===== config.mk =====
export PLATFORM = asap7
export DESIGN_NAME = mc_ctrl
export DESIGN_NICKNAME = d
export VERILOG_FILES = /design/src/rtl/mc_ctrl_pkg.sv /design/src/rtl/mc_ctrl_decode.sv /design/src/rtl/mc_ctrl.sv
export SDC_FILE = /design/constraint.sdc
export NUM_CORES = 1
export LEC_CHECK = 0
export BUFFER_PORTS_ARGS = -buffer_cell BUFx2_ASAP7_75t_R
export CORE_MARGIN = 1
export CORE_UTILIZATION = 33
export CORNER = WC
export CTS_BUF_LIST = BUFx4_ASAP7_75t_R BUFx8_ASAP7_75t_R BUFx16f_ASAP7_75t_R
export CTS_CLUSTER_SIZE = 14
export DETAILED_ROUTE_END_ITERATION = 10
export RECOVER_POWER = 25
export SKIP_CTS_REPAIR_TIMING = 1
export SYNTH_ARGS = -nofsm -noshare
export SYNTH_HDL_FRONTEND = slang
export SYNTH_HIERARCHICAL = 1
export SYNTH_MINIMUM_KEEP_SIZE = 0
export SYNTH_SLANG_ARGS = --single-unit

===== constraint.sdc =====
# times in ps, capacitances in fF
create_clock -name clk -period 450 [get_ports clk]
set_clock_uncertainty 20 [all_clocks]
set_input_delay 45 -clock clk [delete_from_list [all_inputs] [get_ports clk]]
set_output_delay 45 -clock clk [all_outputs]
set_load 10 [all_outputs]

===== src/rtl/mc_ctrl_pkg.sv =====
// Shared constants for the multi-cycle MIPS-lite control unit: opcodes, functs,
// FSM state codes (FETCH=0), ALU codes, datapath mux encodings and the decode class.
package mc_ctrl_pkg;

  localparam logic [5:0] OP_RTYPE = 6'h00;
  localparam logic [5:0] OP_J     = 6'h02;
  localparam logic [5:0] OP_JAL   = 6'h03;
  localparam logic [5:0] OP_BEQ   = 6'h04;
  localparam logic [5:0] OP_ORI   = 6'h0d;
  localparam logic [5:0] OP_LUI   = 6'h0f;
  localparam logic [5:0] OP_LW    = 6'h23;
  localparam logic [5:0] OP_SW    = 6'h2b;

  localparam logic [5:0] FN_ADDU  = 6'h21;
  localparam logic [5:0] FN_SUBU  = 6'h23;

  // Base 4-bit codes; the top widens them to its STATE_W.
  localparam logic [3:0] S_FETCH    = 4'd0;
  localparam logic [3:0] S_DECODE   = 4'd1;
  localparam logic [3:0] S_EXEC_R   = 4'd2;
  localparam logic [3:0] S_R_WB     = 4'd3;
  localparam logic [3:0] S_EXEC_I   = 4'd4;
  localparam logic [3:0] S_I_WB     = 4'd5;
  localparam logic [3:0] S_MEM_ADDR = 4'd6;
  localparam logic [3:0] S_MEM_RD   = 4'd7;
  localparam logic [3:0] S_MEM_WB   = 4'd8;
  localparam logic [3:0] S_MEM_WR   = 4'd9;
  localparam logic [3:0] S_BRANCH   = 4'd10;
  localparam logic [3:0] S_JUMP     = 4'd11;
  localparam logic [3:0] S_TRAP     = 4'd12;

  localparam logic [2:0] ALU_ADD = 3'd0;
  localparam logic [2:0] ALU_SUB = 3'd1;
  localparam logic [2:0] ALU_AND = 3'd2;
  localparam logic [2:0] ALU_OR  = 3'd3;
  localparam logic [2:0] ALU_LUI = 3'd4;

  localparam logic [1:0] SRCB_RT     = 2'b00;
  localparam logic [1:0] SRCB_4      = 2'b01;
  localparam logic [1:0] SRCB_IMM    = 2'b10;
  localparam logic [1:0] SRCB_IMM_SH = 2'b11;

  localparam logic [1:0] PCSRC_SEQ = 2'b00;
  localparam logic [1:0] PCSRC_BR  = 2'b01;
  localparam logic [1:0] PCSRC_JMP = 2'b10;

  localparam logic [1:0] RDST_RT = 2'b00;
  localparam logic [1:0] RDST_RD = 2'b01;
  localparam logic [1:0] RDST_RA = 2'b10;

  localparam logic [1:0] WB_ALU = 2'b00;
  localparam logic [1:0] WB_MDR = 2'b01;
  localparam logic [1:0] WB_PC  = 2'b10;

  typedef struct packed {
    logic r;
    logic i;
    logic lw;
    logic sw;
    logic beq;
    logic j;
    logic jal;
    logic ill;
  } iclass_t;

endpackage


===== src/rtl/mc_ctrl_decode.sv =====
// Combinational instruction classifier: one-hot class plus ALU op for the EXEC states.
// jal is a legal class only when MC_CTRL_JAL_EN is defined; otherwise it classifies as illegal.
module mc_ctrl_decode
  import mc_ctrl_pkg::*;
#(
  parameter int ALU_CTL_W = 4
) (
  input  logic [31:0]          instr,
  output iclass_t              iclass,
  output logic [ALU_CTL_W-1:0] alu_ctl
);

  logic [5:0] op;
  logic [5:0] fn;
  logic       unused_bits;

  assign op          = instr[31:26];
  assign fn          = instr[5:0];
  assign unused_bits = ^instr[25:6];

  always_comb begin
    iclass  = '0;
    alu_ctl = ALU_CTL_W'(ALU_ADD);
    case (op)
      OP_RTYPE: begin
        if (fn == FN_ADDU) begin
          iclass.r = 1'b1;
        end else if (fn == FN_SUBU) begin
          iclass.r = 1'b1;
          alu_ctl  = ALU_CTL_W'(ALU_SUB);
        end else begin
          iclass.ill = 1'b1;
        end
      end
      OP_ORI: begin
        iclass.i = 1'b1;
        alu_ctl  = ALU_CTL_W'(ALU_OR);
      end
      OP_LUI: begin
        iclass.i = 1'b1;
        alu_ctl  = ALU_CTL_W'(ALU_LUI);
      end
      OP_LW:  iclass.lw  = 1'b1;
      OP_SW:  iclass.sw  = 1'b1;
      OP_BEQ: iclass.beq = 1'b1;
      OP_J:   iclass.j   = 1'b1;
`ifdef MC_CTRL_JAL_EN
      OP_JAL: iclass.jal = 1'b1;
`endif
      default: iclass.ill = 1'b1;
    endcase
  end

endmodule


===== src/rtl/mc_ctrl.sv =====
// Multi-cycle MIPS-lite control FSM; memory states wait on mem_ready, TRAP holds until reset.
// Outputs are forced to 0 while rst_n is low. Optional jal support via MC_CTRL_JAL_EN.
module mc_ctrl
  import mc_ctrl_pkg::*;
#(
  parameter int ALU_CTL_W = 4,
  parameter int STATE_W   = 4
) (
  input  logic                 clk,
  input  logic                 rst_n,
  input  logic [31:0]          instr,
  input  logic                 mem_ready,
  input  logic                 alu_zero,
  output logic                 mem_req,
  output logic                 mem_we,
  output logic                 i_or_d,
  output logic                 ir_write,
  output logic                 pc_write,
  output logic [1:0]           pc_src,
  output logic                 alu_src_a,
  output logic [1:0]           alu_src_b,
  output logic                 ext_zero,
  output logic [ALU_CTL_W-1:0] alu_ctl,
  output logic                 reg_write,
  output logic [1:0]           reg_dst,
  output logic [1:0]           wb_sel,
  output logic                 illegal,
  output logic [STATE_W-1:0]   state_o
);

  logic [STATE_W-1:0]   state;
  logic [STATE_W-1:0]   nxt;
  iclass_t              iclass;
  logic [ALU_CTL_W-1:0] dec_alu;

  mc_ctrl_decode #(.ALU_CTL_W(ALU_CTL_W)) u_decode (
    .instr   (instr),
    .iclass  (iclass),
    .alu_ctl (dec_alu)
  );

  always_ff @(posedge clk or negedge rst_n) begin
    if (!rst_n) state <= STATE_W'(S_FETCH);
    else        state <= nxt;
  end

  always_comb begin
    nxt = STATE_W'(S_FETCH);
    case (state)
      STATE_W'(S_FETCH):    nxt = mem_ready ? STATE_W'(S_DECODE) : STATE_W'(S_FETCH);
      STATE_W'(S_DECODE): begin
        if (iclass.r)                  nxt = STATE_W'(S_EXEC_R);
        else if (iclass.i)             nxt = STATE_W'(S_EXEC_I);
        else if (iclass.lw | iclass.sw) nxt = STATE_W'(S_MEM_ADDR);
        else if (iclass.beq)           nxt = STATE_W'(S_BRANCH);
        else if (iclass.j | iclass.jal) nxt = STATE_W'(S_JUMP);
        else                           nxt = STATE_W'(S_TRAP);
      end
      STATE_W'(S_EXEC_R):   nxt = STATE_W'(S_R_WB);
      STATE_W'(S_EXEC_I):   nxt = STATE_W'(S_I_WB);
      STATE_W'(S_MEM_ADDR): nxt = iclass.lw ? STATE_W'(S_MEM_RD) : STATE_W'(S_MEM_WR);
      STATE_W'(S_MEM_RD):   nxt = mem_ready ? STATE_W'(S_MEM_WB) : STATE_W'(S_MEM_RD);
      STATE_W'(S_MEM_WR):   nxt = mem_ready ? STATE_W'(S_FETCH) : STATE_W'(S_MEM_WR);
      STATE_W'(S_TRAP):     nxt = STATE_W'(S_TRAP);
      default:              nxt = STATE_W'(S_FETCH);
    endcase
  end

  // Everything stays 0 while reset is held, even though the state reads FETCH.
  always_comb begin
    mem_req   = 1'b0;
    mem_we    = 1'b0;
    i_or_d    = 1'b0;
    ir_write  = 1'b0;
    pc_write  = 1'b0;
    pc_src    = PCSRC_SEQ;
    alu_src_a = 1'b0;
    alu_src_b = SRCB_RT;
    ext_zero  = 1'b0;
    alu_ctl   = ALU_CTL_W'(ALU_ADD);
    reg_write = 1'b0;
    reg_dst   = RDST_RT;
    wb_sel    = WB_ALU;
    illegal   = 1'b0;
    state_o   = '0;
    if (rst_n) begin
      state_o = state;
      case (state)
        STATE_W'(S_FETCH): begin
          mem_req   = 1'b1;
          alu_src_b = SRCB_4;
          ir_write  = mem_ready;
          pc_write  = mem_ready;
        end
        STATE_W'(S_DECODE): alu_src_b = SRCB_IMM_SH;
        STATE_W'(S_EXEC_R): begin
          alu_src_a = 1'b1;
          alu_ctl   = dec_alu;
        end
        STATE_W'(S_R_WB): begin
          reg_write = 1'b1;
          reg_dst   = RDST_RD;
        end
        STATE_W'(S_EXEC_I): begin
          alu_src_a = 1'b1;
          alu_src_b = SRCB_IMM;
          ext_zero  = 1'b1;
          alu_ctl   = dec_alu;
        end
        STATE_W'(S_I_WB): reg_write = 1'b1;
        STATE_W'(S_MEM_ADDR): begin
          alu_src_a = 1'b1;
          alu_src_b = SRCB_IMM;
        end
        STATE_W'(S_MEM_RD): begin
          mem_req = 1'b1;
          i_or_d  = 1'b1;
        end
        STATE_W'(S_MEM_WB): begin
          reg_write = 1'b1;
          wb_sel    = WB_MDR;
        end
        STATE_W'(S_MEM_WR): begin
          mem_req = 1'b1;
          mem_we  = 1'b1;
          i_or_d  = 1'b1;
        end
        STATE_W'(S_BRANCH): begin
          alu_src_a = 1'b1;
          alu_ctl   = ALU_CTL_W'(ALU_SUB);
          pc_src    = PCSRC_BR;
          pc_write  = alu_zero;
        end
        STATE_W'(S_JUMP): begin
          pc_write  = 1'b1;
          pc_src    = PCSRC_JMP;
          reg_write = iclass.jal;
          reg_dst   = iclass.jal ? RDST_RA : RDST_RT;
          wb_sel    = iclass.jal ? WB_PC : WB_ALU;
        end
        STATE_W'(S_TRAP): illegal = 1'b1;
        default: ;
      endcase
    end
  end

endmodule


# Yosys cells after proc, flatten, opt, wreduce, memory -nomap -nowiden
# Index checks and enable logic that the tools add are counted.
totals:
  out_inout_bits: 25
  mem_bits_ro: 0
  mem_count: 0
  latchBits: 0
  in_bits: 36
  elab_cells: 81
  mem_bits_rw: 0
  register_bits: 4
classes:
  reduce_logical: 9
  order_cmp: 0
  mux: 50
  n_addsub: 0
  n_mul: 0
  div_mod_pow: 0
  bitwise_logic: 1
  shifts: 0
  n_eq_ne: 20
op_table:
  columns: ["cell", "count"]
  rows:
  - ["1-bit two-way mux", 32]
  - ["4-bit two-way mux", 8]
  - ["4-bit one-hot mux with 8 select lines", 1]
  - ["6-bit == test, second input constant", 4]
  - ["4-bit == test, second input constant", 5]
  - ["4-bit by 3-bit == test with 1-bit output, second input constant", 4]
  - ["6-bit by 4-bit == test with 1-bit output, second input constant", 2]
  - ["4-bit one-hot mux with 3 select lines", 1]
  - ["4-bit by 2-bit == test with 1-bit output, second input constant", 2]
  - ["4-bit one-hot mux with 2 select lines", 1]
  - ["2-bit OR reduction", 4]
  - ["6-bit by 2-bit == test with 1-bit output, second input constant", 1]
  - ["6-bit by 3-bit == test with 1-bit output, second input constant", 1]
  - ["6-bit zero test", 1]
  - ["3-bit two-way mux", 2]
  - ["2-bit one-hot mux with 3 select lines", 1]
  - ["3-bit OR reduction", 2]
  - ["4-bit by 1-bit == test with 1-bit output, second input constant", 1]
  - ["4-bit zero test", 1]
  - ["2-bit two-way mux", 2]
  - ["2-bit one-hot mux with 2 select lines", 1]
  - ["4-bit OR reduction", 1]
  - ["1-bit one-hot mux with 3 select lines", 1]
  - ["1-bit bitwise OR", 1]

# Longest topological paths before layout
# Gate-level depths: netlist (run 1).
depth:
  depth_word: 8
  depth_mapped: 8
  mapped_depth_nobuf: 7

# By module
# The synthesis (run 1) kept the hierarchy.
by_module_without_submodules:
  columns: ["mod", "area_each_um2", "seq_area_each_um2", "cells_per_inst", "n_inst"]
  rows:
  - ["mc_ctrl", 10.177, 1.516, 88, 1]
  - ["mc_ctrl_decode", 2.887, 0.000, 32, 1]

# Worst setup path before layout (run 1)
# No wires, ideal clock.
synth_path:
  path_type: "reg-to-output"
  startpoint: "register state[0]"
  endpoint: "output port mem_req"
  stages_incl_launch_ff: 6
  slack_ps: 19.8
  required_time_ps: 385.0
  t_arrival_ps: 365.2
  n_path_buf: 1
  path_cell_list: "DFFASRHQNx1 -> INVx3 -> BUFx3 -> AND2x4 -> OA21x2 -> AO21x2"
synth_via:
  elab_chain_len: 4
  elab_cells_between_ends: 6
  classes_between: "eq/ne: 2; mux: 2; reduce/logical: 2"
synth_rtl:
  columns: ["element", "line", "rtl"]
  rows:
  - ["from (decl)", "mc_ctrl.sv:31", "logic [STATE_W-1:0] state;"]
  - ["from (signal assigned)", "mc_ctrl.sv:43", "if (!rst_n) state <= STATE_W'(S_FETCH);"]
  - ["from (signal assigned)", "mc_ctrl.sv:44", "else state <= nxt;"]
  - ["4-bit == test (tied with other cells)", "mc_ctrl.sv:88", "case (state)"]
  - ["3-bit OR reduction (no line) *", null, null]
  - ["1-bit two-way mux *", "mc_ctrl.sv:88", null]
  - ["1-bit two-way mux *", "mc_ctrl.sv:86", "if (rst_n) begin"]
  - ["to (decl)", "mc_ctrl.sv:14", "output logic mem_req,"]
# Every way passes the cells marked *; elsewhere a longest branch is shown, timed or not.

# Worst setup path after layout (run 1)
layout_path:
  startpoint: "register state[1]"
  endpoint: "output port alu_ctl[2]"
layout_via:
  elab_chain_len: 4
  elab_cells_between_ends: 6
  classes_between: "eq/ne: 3; mux: 2; reduce/logical: 1"
layout_rtl:
  columns: ["element", "line", "rtl"]
  rows:
  - ["4-bit by 3-bit == test with 1-bit output / 4-bit by 2-bit == test with 1-bit output (equally long branches)", "mc_ctrl.sv:88", null]
  - ["2-bit OR reduction (no line)", null, null]
  - ["4-bit one-hot mux with 2 select lines *", "mc_ctrl.sv:88", null]
  - ["4-bit two-way mux *", "mc_ctrl.sv:86", null]
  - ["to (decl)", "mc_ctrl.sv:23", "output logic [ALU_CTL_W-1:0] alu_ctl,"]
# Marks and branches as above.

==> results of run 1 <==
worst max-delay path by stage:
stage / startpoint / endpoint / slack [ps] / depth (start not counted)
finish: state[1]$_DFF_PN0_ / alu_ctl[2] / 6 / 5
global route: state[1]$_DFF_PN0_ / alu_ctl[2] / -2 / 5
CTS: state[2]$_DFF_PN0_ / alu_ctl[0] / -25 / 5
detailed placement: instr[27] / alu_ctl[0] / 40 / 7
global placement: instr[27] / alu_ctl[0] / 39 / 7
floorplan: state[0]$_DFF_PN0_ / mem_req / 20 / 5
critical path, cell delays in order (launching register included):
cell and delay (ps):
DFFASRHQNx1 96, BUFx6f 41, XOR2x2 48, AND4x2 60, AND2x2 37, BUFx6f 33
power by group through the flow:
stage | logic [uW] | registers (uW) | clock network (uW)
after floorplan | 105 | 16.6 | 0
after global placement | 118 | 14.5 | 0
after detailed placement | 118 | 14.6 | 0
after CTS | 118 | 14.5 | 12.2
after global routing | 132 | 15.2 | 12.6
final | 128 | 15.0 | 12.1
routing by layer:
metal,GRT usage (%),vias to the layer above,share of wire (%)
M1,-,476,-
M2,11.3,581,39
M3,9.31,74,46
M4,1.25,19,8.4
M5,2.36,0,5.8
M6,0,0,0
M7,0,-,0
stage by stage:
stage                     utilization (%)  cells  cell area [sq um]  hold slack [ps]  TNS, ps
after global routing                 47.2    203               17.0             39.9    -2.30
after global placement               43.1    191               15.5             37.6        0
after floorplan                         -    117               12.5            -3.25        0
after CTS                            44.0    194               15.8            -29.2     -106
after detailed placement             43.1    191               15.5             38.8        0
final                                47.2    203               17.0             36.8        0
placed cells by master, fill, tap and decap left out, drive strengths merged:
| cell type | n |
|---|---|
| OR2 | 4 |
| OA211 | 5 |
| OA21 | 6 |
| DFFASRHQN | 4 |
| XOR2 | 1 |
| AND2 | 17 |
| NOR2 | 5 |
| TIELO | 2 |
| NAND2 | 3 |
| AO21 | 6 |
| AND3 | 11 |
| AO32 | 1 |
| OR3 | 4 |
| AO221 | 1 |
| AO33 | 1 |
| TIEHI | 4 |
| OAI21 | 1 |
| INV | 14 |
| AND4 | 10 |
| BUF | 55 |
| AND5 | 4 |
final cells by class:
type | count | area (sq um) | area share (%)
multi-input combinational | 80 | 8.56 | 50.4
timing repair buffer | 52 | 4.37 | 25.8
sequential | 4 | 1.52 | 8.93
clock buffer | 3 | 0.306 | 1.80
inverter | 14 | 0.671 | 3.95
tap | 44 | 1.28 | 7.56
tie | 6 | 0.262 | 1.55
==> run metrics, run 1 <==
Avg Cell Area, Syn 0.109 sq um; Routed WL about 270 um; total number of placement rows 22; Die Footprint 65.9 sq um; reported net switching power 78.4 uW; CTS clock-pin slew for the worst setup and hold paths 15 ps; Pre-antenna DRT Iters 4; crit path kind register to output pin; biggest regs state (4); number of design-rule violations left by the first detailed-router iteration 47; transition time of the tightest slew-check pin 81.8 ps; io pins 61; count of vias placed by the detailed router 1150; max-slew violation count 0; PD cells between 9000 and 10000 nW/um^2; sum of M4 wire segment lengths after detailed routing 23 um; final net count 197; post-DP HPWL approximately 220 um; H-Tree Level Count 1; Max Buffers Root-to-Sink 2; initial standard-cell utilization of the core 34.4%; number of maximum-capacitance constraint violations 0; Hold Violations, Final 0; capture instance of the worst register-to-register path state[3]$_DFF_PN0_; clock root buffer BUFx4; residual DRC count 0; first-pass GRT wire length 450 um; combined area of all synthesized cells 12.3 sq um; standard cell core area 35.9 sq um; final estimated routing congestion in global placement 0.460; shortest clock period the worst path allows after layout approximately 440 ps; relative contribution of the clock network to total power between 7 and 8%; power share of the combinational group around 83%; ANT nets after route 0; internal cell power ~76 uW; post-place setup slack 40.1 ps; grt total ovfl 0; worst skew pair latency 62 ps; Area growth syn-to-layout 37.4%; Worst IR Drop VDD roughly 2.6 mV; Final Worst Setup Slack 5.68 ps; pin count of the biggest net entering global routing 16; average wire per cell in the routed design 1.35 um; CP max FO 5; Setup violations, final 0; type of the worst min-delay path input pin to asynchronous set/reset pin; filler instances 197; number of buffers created by CTS 3; Power Total 155 uW; antenna diode count 0; share of cells above drive strength 1 between 60% and 70%; Synth Instances 113; Worst EP arrival 379 ps; headroom to the max-slew limit 74.4%; Data required, critical path 385 ps; result of the run complete, no violations; Sinks on Clock Net 4; GR Util All Layers 4.95%; count of warnings emitted by yosys 33; slack of the worst reg-to-reg path roughly 84 ps; clock tree from TritonCTS built; maximum clock rate about 2300 MHz; via count of the first global-routing pass 1081; Pleak 0.257 uW; critical path startpoint category register; Vias per Instance 5.67; die height around 8.1 um; Largest Register state; proportion of total power due to net switching approximately half; max reg flops 4; crit share post-route a little over nine tenths; fraction of power consumed by sequential logic about 9.7%; port buffer count 37; RSZ-0062 raised after global routing true; M2 WL roughly 110 um; kind of end point of the critical path output pin; M3 wire len 127 um; die span in x 8.12 um; critical register-to-register path startpoint state[1]$_DFF_PN0_; reg2reg path depth 6
(Power assumes the default switching activity.)
==> run 2, diff against run 1 <==
Settings changed: ABC_AREA set to 1.
==> run 2 against run 1 <==
  * The flow now finishes with violations (negative hold slack, negative setup slack)
  * Synthesized area grew 40%
  * Die area grew 30%
  * Via count rose by 12%
  * Total power increased by 15%
  * Global-route usage fell by 0.36 points
  * Flip-flop and latch count did not move
  * Sequential power fell by 9%
  * Clock-buffer cell count did not move
  * Critical path type unchanged
  * Largest cell class unchanged
  * Largest power group unchanged
==> run metrics, run 2 <==
result of the run finished, violations left (was complete, no violations); failing checks negative hold slack, negative setup slack; max-slew violation count 0 (unchanged); kind of end point of the critical path output pin (unchanged); Setup violations, final 3 (was 0); port buffer count 37 (unchanged); residual DRC count 0 (unchanged); biggest regs state (4) (unchanged); type of the worst min-delay path input pin to asynchronous set/reset pin (unchanged); count of warnings emitted by yosys 33 (unchanged); number of maximum-capacitance constraint violations 0 (unchanged); Synth Instances 153 (was 113); io pins 61 (unchanged); die height 9.24 um (was 8.12 um); most common library cell in the layout ignoring fill and taps BUFx2 (unchanged); Worst EP arrival 393 ps (was 379 ps); transition time of the tightest slew-check pin 174 ps (was 81.8 ps); Sinks on Clock Net 4 (unchanged); Hold Violations, Final 1 (was 0); Hold Worst Slack -0.265 ps (was 36.8 ps); PD cells 7660 nW/um^2 (was 9120 nW/um^2); count of vias placed by the detailed router 1285 (was 1150); Pleak 0.303 uW (was 0.257 uW); post-DP HPWL 265 um (was 224 um); Worst IR Drop VDD 1.81 mV (was 2.64 mV); CTS clock-pin slew for the worst setup and hold paths 15 ps (about the same); maximum clock rate 2180 MHz (was 2250 MHz); shortest clock period the worst path allows after layout 458 ps (was 444 ps); Routed WL 306 um (was 274 um); post-place setup slack 37.0 ps (was 40.1 ps); filler instances 311 (was 197); max reg flops 4 (unchanged); number of buffers created by CTS 3 (unchanged); Data required, critical path 385 ps (about the same); critical path startpoint category register (unchanged); H-Tree Level Count 1 (unchanged); Avg Cell Area, Syn 0.113 sq um (was 0.109 sq um); Largest Register state (unchanged); combined area of all synthesized cells 17.3 sq um (was 12.3 sq um); clock tree from TritonCTS built (unchanged); antenna diode count 0 (unchanged); Die Footprint 85.4 sq um (was 65.9 sq um); crit share post-route 102% (was 98.7%); final estimated routing congestion in global placement 0.507 (was 0.460); die span in x 9.24 um (was 8.12 um); via count of the first global-routing pass 1250 (was 1081); pin count of the biggest net entering global routing 15 (was 16); CP max FO 7 (was 5); first-pass GRT wire length 525 um (was 450 um); Final Worst Setup Slack -8.42 ps (was 5.68 ps); grt total ovfl 0 (unchanged); number of design-rule violations left by the first detailed-router iteration 27 (was 47); total number of placement rows 26 (was 22); average wire per cell in the routed design 1.19 um (was 1.35 um); ANT nets after route 0 (unchanged); clock root buffer BUFx4 (unchanged); share of cells above drive strength 1 54.6% (was 66.0%); Vias per Instance 5.00 (was 5.67); crit path kind register to output pin (unchanged); Max Buffers Root-to-Sink 2 (unchanged); setup TNS -14.4 ps (was 0 ps); standard cell core area 50.4 sq um (was 35.9 sq um); Area growth syn-to-layout 33.9% (was 37.4%); RSZ-0062 raised after global routing true (unchanged); most frequent cells in the layout 43 x BUFx2, 20 x NOR2x1, 16 x NAND2x1 (was 40 x BUFx2, 12 x AND2x2, 11 x INVx1); worst skew pair latency 62 ps (about the same); Pre-antenna DRT Iters 3 (was 4); final net count 243 (was 197); headroom to the max-slew limit 45.7% (was 74.4%); initial standard-cell utilization of the core 34.3% (was 34.4%); GR Util All Layers 4.58% (was 4.95%)
-- run 2: critical path, stage by stage (launching register included) --
cell,delay [ps]
DFFASRHQNx1,90
BUFx6f,43
NAND2x2,38
INVx3,26
NAND3x2,31
NOR2x2,20
AO21x2,43
BUFx6f,34
-- run 2: cell type report --
class	instances	area, sq um	area share (%)
multi-input combinational	109	13.2	56.9
tie	6	0.262	1.13
sequential	4	1.52	6.55
timing repair buffer	57	4.88	21.1
inverter	26	1.50	6.48
tap	52	1.52	6.55
clock buffer	3	0.306	1.32
-- run 2: per-stage QoR --
stage	utilization, %	cells	instance area [sq um]	total power, uW
3_5_place_dp	41.5	239	20.9	146
3_3_place_gp	41.5	239	20.9	146
4_1_cts	42.1	242	21.2	158
2_1_floorplan	-	157	17.5	130
5_1_grt	46.0	257	23.2	184
6_report	46.0	257	23.2	177
-- run 2: metal layers --
| metal | GRT usage [%] | wire length (um) | up-vias |
|---|---|---|---|
| M1 | - | - | 563 |
| M2 | 9.69 | 123 | 648 |
| M3 | 9.39 | 147 | 59 |
| M4 | 1.56 | 25 | 15 |
| M5 | 1.53 | 9 | 0 |
| M6 | 0 | 0 | 0 |
| M7 | 0 | 0 | - |
-- run 2: power by group --
| part | switching [uW] | total, uW | leakage [uW] | internal, uW |
|---|---|---|---|---|
| Sequential | 1.53 | 13.6 | 0.00859 | 12.0 |
| Clock | 3.04 | 12.3 | 0.00495 | 9.26 |
| Combinational | 98.5 | 152 | 0.289 | 52.8 |
-- run 2: worst paths after layout --
| check | startpoint | slack [ps] | cells past startpoint | to |
|---|---|---|---|---|
| max reg2reg | state[1]$_DFF_PN0_ | 97 | 8 | state[0]$_DFF_PN0_ |
| min | rst_n | -0.3 | 2 | state[2]$_DFF_PN0_ |
| max | state[2]$_DFF_PN0_ | -8 | 7 | pc_write |
| min in group clk | mem_ready | 42 | 4 | state[1]$_DFF_PN0_ |
| min reg2reg | state[3]$_DFF_PN0_ | 132 | 4 | state[3]$_DFF_PN0_ |
| max in group asynchronous | rst_n | 385 | 2 | state[3]$_DFF_PN0_ |
==> run 3, diff against run 2 <==
Settings changed: SYNTH_HIERARCHICAL 1 to not set, SYNTH_MINIMUM_KEEP_SIZE 0 to not set.
==> run 3 against run 2 <==
  * Worst setup slack lost 15 ps
  * The flow finishes with violations (negative setup slack)
  * Critical path depth shrank 1
  * Clock-buffer cell count is the same
  * Hold slack gained 4.5 ps
==> run metrics, run 3 <==
Worst IR Drop VDD 1.99 mV (was 1.81 mV); chain of cells forming the critical path AND2x4, NAND2x2, NOR2x2, AND2x4, OR3x2, BUFx6f (was BUFx6f, NAND2x2, INVx3, NAND3x2, NOR2x2, AO21x2, BUFx6f); die span in x 8.28 um (was 9.24 um); type of the worst min-delay path input pin to asynchronous set/reset pin (unchanged); Pre-antenna DRT Iters 2 (was 3); combined area of all synthesized cells 13.0 sq um (was 17.3 sq um); Vias per Instance 5.24 (was 5.00); post-route cell area 19.8 sq um (was 23.2 sq um); final net count 222 (was 243); max-slew violation count 0 (unchanged); Hold Violations, Final 0 (was 1); clock root buffer BUFx4 (unchanged); most frequent cell after synthesis NOR2x1; headroom to the max-slew limit 71.2% (was 45.7%); post-DP HPWL 256 um (was 265 um); H-Tree Level Count 1 (unchanged); pin count of the biggest net entering global routing 15 (unchanged); crit path kind register to output pin (unchanged); Pleak 0.286 uW (was 0.303 uW); most common library cell in the layout ignoring fill and taps BUFx2 (unchanged); distinct cell type count after synthesis 26; Setup violations, final 7 (was 3); kind of end point of the critical path output pin (unchanged); Area growth syn-to-layout 52.4% (was 33.9%); worst skew pair latency 63 ps (was 62 ps); top post-synthesis cells by count 24 x NOR2x1, 16 x NAND2x1, 12 x INVx1; residual DRC count 0 (unchanged); standard cell core area 36.9 sq um (was 50.4 sq um); max reg flops 4 (unchanged); Worst EP arrival 409 ps (was 393 ps); Routed WL 298 um (was 306 um); synthesis-stage register bit count 4; CP max FO 6 (was 7); Data required, critical path 385 ps (about the same); RSZ-0062 raised after global routing true (unchanged); post-place setup slack 12.9 ps (was 37.0 ps); delay contributed by the slowest stage of the critical path 120 ps (was 90 ps); Die Footprint 68.6 sq um (was 85.4 sq um); number of design-rule violations left by the first detailed-router iteration 12 (was 27); cell type with the largest total area after synthesis NOR2x1; biggest regs state (4) (unchanged); transition time of the tightest slew-check pin 92.2 ps (was 174 ps); cell occurring most often along the worst timing path AND2x4 (was BUFx6f); critical path startpoint category register (unchanged); total number of placement rows 22 (was 26); maximum clock rate 2110 MHz (was 2180 MHz); M3 Resource Use GR 11.4% (was 9.39%); filler instances 212 (was 311); Primary FF master, synth DFFASRHQNx1; average wire per cell in the routed design 1.31 um (was 1.19 um); number of buffers created by CTS 3 (unchanged); PD cells 7880 nW/um^2 (was 7660 nW/um^2); count of vias placed by the detailed router 1195 (was 1285); sequential fraction of the synthesis area a little under an eighth; most frequent cells in the layout 40 x BUFx2, 20 x NOR2x1, 14 x NAND2x1 (was 43 x BUFx2, 20 x NOR2x1, 16 x NAND2x1); setup TNS -100 ps (was -14.4 ps); count of warnings emitted by yosys 1 (was 33); fraction of M4 tracks used by global routing 1.95% (was 1.56%); reg2reg path depth 8 (unchanged); result of the run finished, violations left (unchanged); Synth Instances 124 (was 153); Max Buffers Root-to-Sink 2 (unchanged); io pins 61 (unchanged); antenna diode count 0 (unchanged); grt total ovfl 0 (unchanged); shortest clock period the worst path allows after layout 474 ps (was 458 ps); via count of the first global-routing pass 1165 (was 1250); crit share post-route 105% (was 102%); first-pass GRT wire length 477 um (was 525 um); share of flip-flops with an asynchronous set or reset after synthesis 100%; placed cell areas 17.4 sq um (was 20.9 sq um); Sinks on Clock Net 4 (unchanged); routing usage on M2 10.6% (was 9.69%); main area contributors after synthesis NOR2x1 16%, DFFASRHQNx1 12%, NAND2x1 11%, NAND3x1 9.9%, AND3x1 7.4%; failing checks negative setup slack (was negative hold slack, negative setup slack); Final Worst Setup Slack -23.6 ps (was -8.42 ps); die height 8.28 um (was 9.24 um); CTS clock-pin slew for the worst setup and hold paths 16 ps (was 15 ps); final estimated routing congestion in global placement 0.469 (was 0.507); ANT nets after route 0 (unchanged); GR Util All Layers 5.36% (was 4.58%); number of maximum-capacitance constraint violations 0 (unchanged); most utilized layer in the global route result M3 (was M2); cell type of the slowest stage on the worst timing path DFFASRHQNx1 (unchanged); Avg Cell Area, Syn 0.105 sq um (was 0.113 sq um); Largest Register state (unchanged); clock tree from TritonCTS built (unchanged); share of cells above drive strength 1 51.1% (was 54.6%); initial standard-cell utilization of the core 35.3% (was 34.3%); port buffer count 37 (unchanged); fraction of synthesized cell area taken by the top area cell type 16.1%
run 3: cell count changes in the layout (fill, tap and decap cells not counted), moves of 3 or more:
| cell | previous run | this run |
|---|---|---|
| NOR3x1 | 9 | 0 |
| NOR2x2 | 13 | 6 |
| NAND2x2 | 8 | 3 |
| AND2x4 | 2 | 6 |
| AOI21x1 | 4 | 8 |
| NAND3x1 | 4 | 8 |
| BUFx2 | 43 | 40 |
| BUFx3 | 4 | 7 |
| INVx1 | 14 | 11 |
| INVx2 | 6 | 3 |
| NAND3x2 | 3 | 0 |
| OA211x2 | 3 | 0 |
run 3: logic make-up (layout without fill, tap and decap cells):
kind of cell,Yosys count,count (layout),synth area share (%)
AO/OA/AOI/OAI,17,17,15.6
buffers and inverters,22,77,10.9
flip-flops,4,4,11.6
other,2,7,0.672
AND/OR/NAND/NOR,79,79,61.3
run 3: power breakdown:
group / internal [uW] / switching (uW) / leakage (uW)
logic: 48.6 / 79.1 / 0.273
registers: 11.5 / 4.22 / 0.00852
clock network: 9.27 / 3.39 / 0.00495
total: 69.4 / 86.7 / 0.286
run 3: critical path, delay by kind of cell (launching register included):
kind	cells	cell delay (ps)
flops	1	120
buf+inv	1	36
simple gates	5	185
run 3: final timing paths:
check / to / from / slack (ps)
setup / recovery: pc_write / state[0]$_DFF_PN0_ / -24
hold / removal: state[1]$_DFF_PN0_ / rst_n / 4
setup reg to reg: state[3]$_DFF_PN0_ / state[0]$_DFF_PN0_ / 67
hold reg to reg: state[2]$_DFF_PN0_ / state[1]$_DFF_PN0_ / 134
max in group asynchronous: state[3]$_DFF_PN0_ / rst_n / 389
min in group clk: state[1]$_DFF_PN0_ / instr[29] / 18
run 3: per-stage QoR:
| stage | power, uW | std cells | util, % | hold WS (ps) |
|---|---|---|---|---|
| 2_1_floorplan | 101 | 129 | - | -3.25 |
| 3_3_place_gp | 123 | 213 | 47.0 | 22.7 |
| 3_5_place_dp | 123 | 213 | 47.0 | 22.6 |
| 4_1_cts | 136 | 216 | 47.9 | -43.9 |
| 5_1_grt | 162 | 228 | 53.8 | 6.70 |
| 6_report | 156 | 228 | 53.8 | 4.23 |
run 3: area by class of cell:
| type | instances | area (sq um) | area share, % |
|---|---|---|---|
| Tap cell | 44 | 1.28 | 6.47 |
| Timing Repair Buffer | 58 | 5.10 | 25.7 |
| Clock buffer | 3 | 0.306 | 1.54 |
| Sequential cell | 4 | 1.52 | 7.64 |
| Tie cell | 7 | 0.306 | 1.54 |
| Multi-Input combinational cell | 96 | 10.5 | 53.0 |
| Inverter | 16 | 0.816 | 4.11 |
run 3: layer usage:
layer / vias to the layer above / share of wire [%] / wire, um
M3: 53 / 51 / 151
M5: 0 / 3.7 / 11
M6: 0 / 0 / 0
M2: 618 / 36 / 107
M7: - / 0 / 0
M4: 16 / 9.4 / 28
M1: 508 / - / -
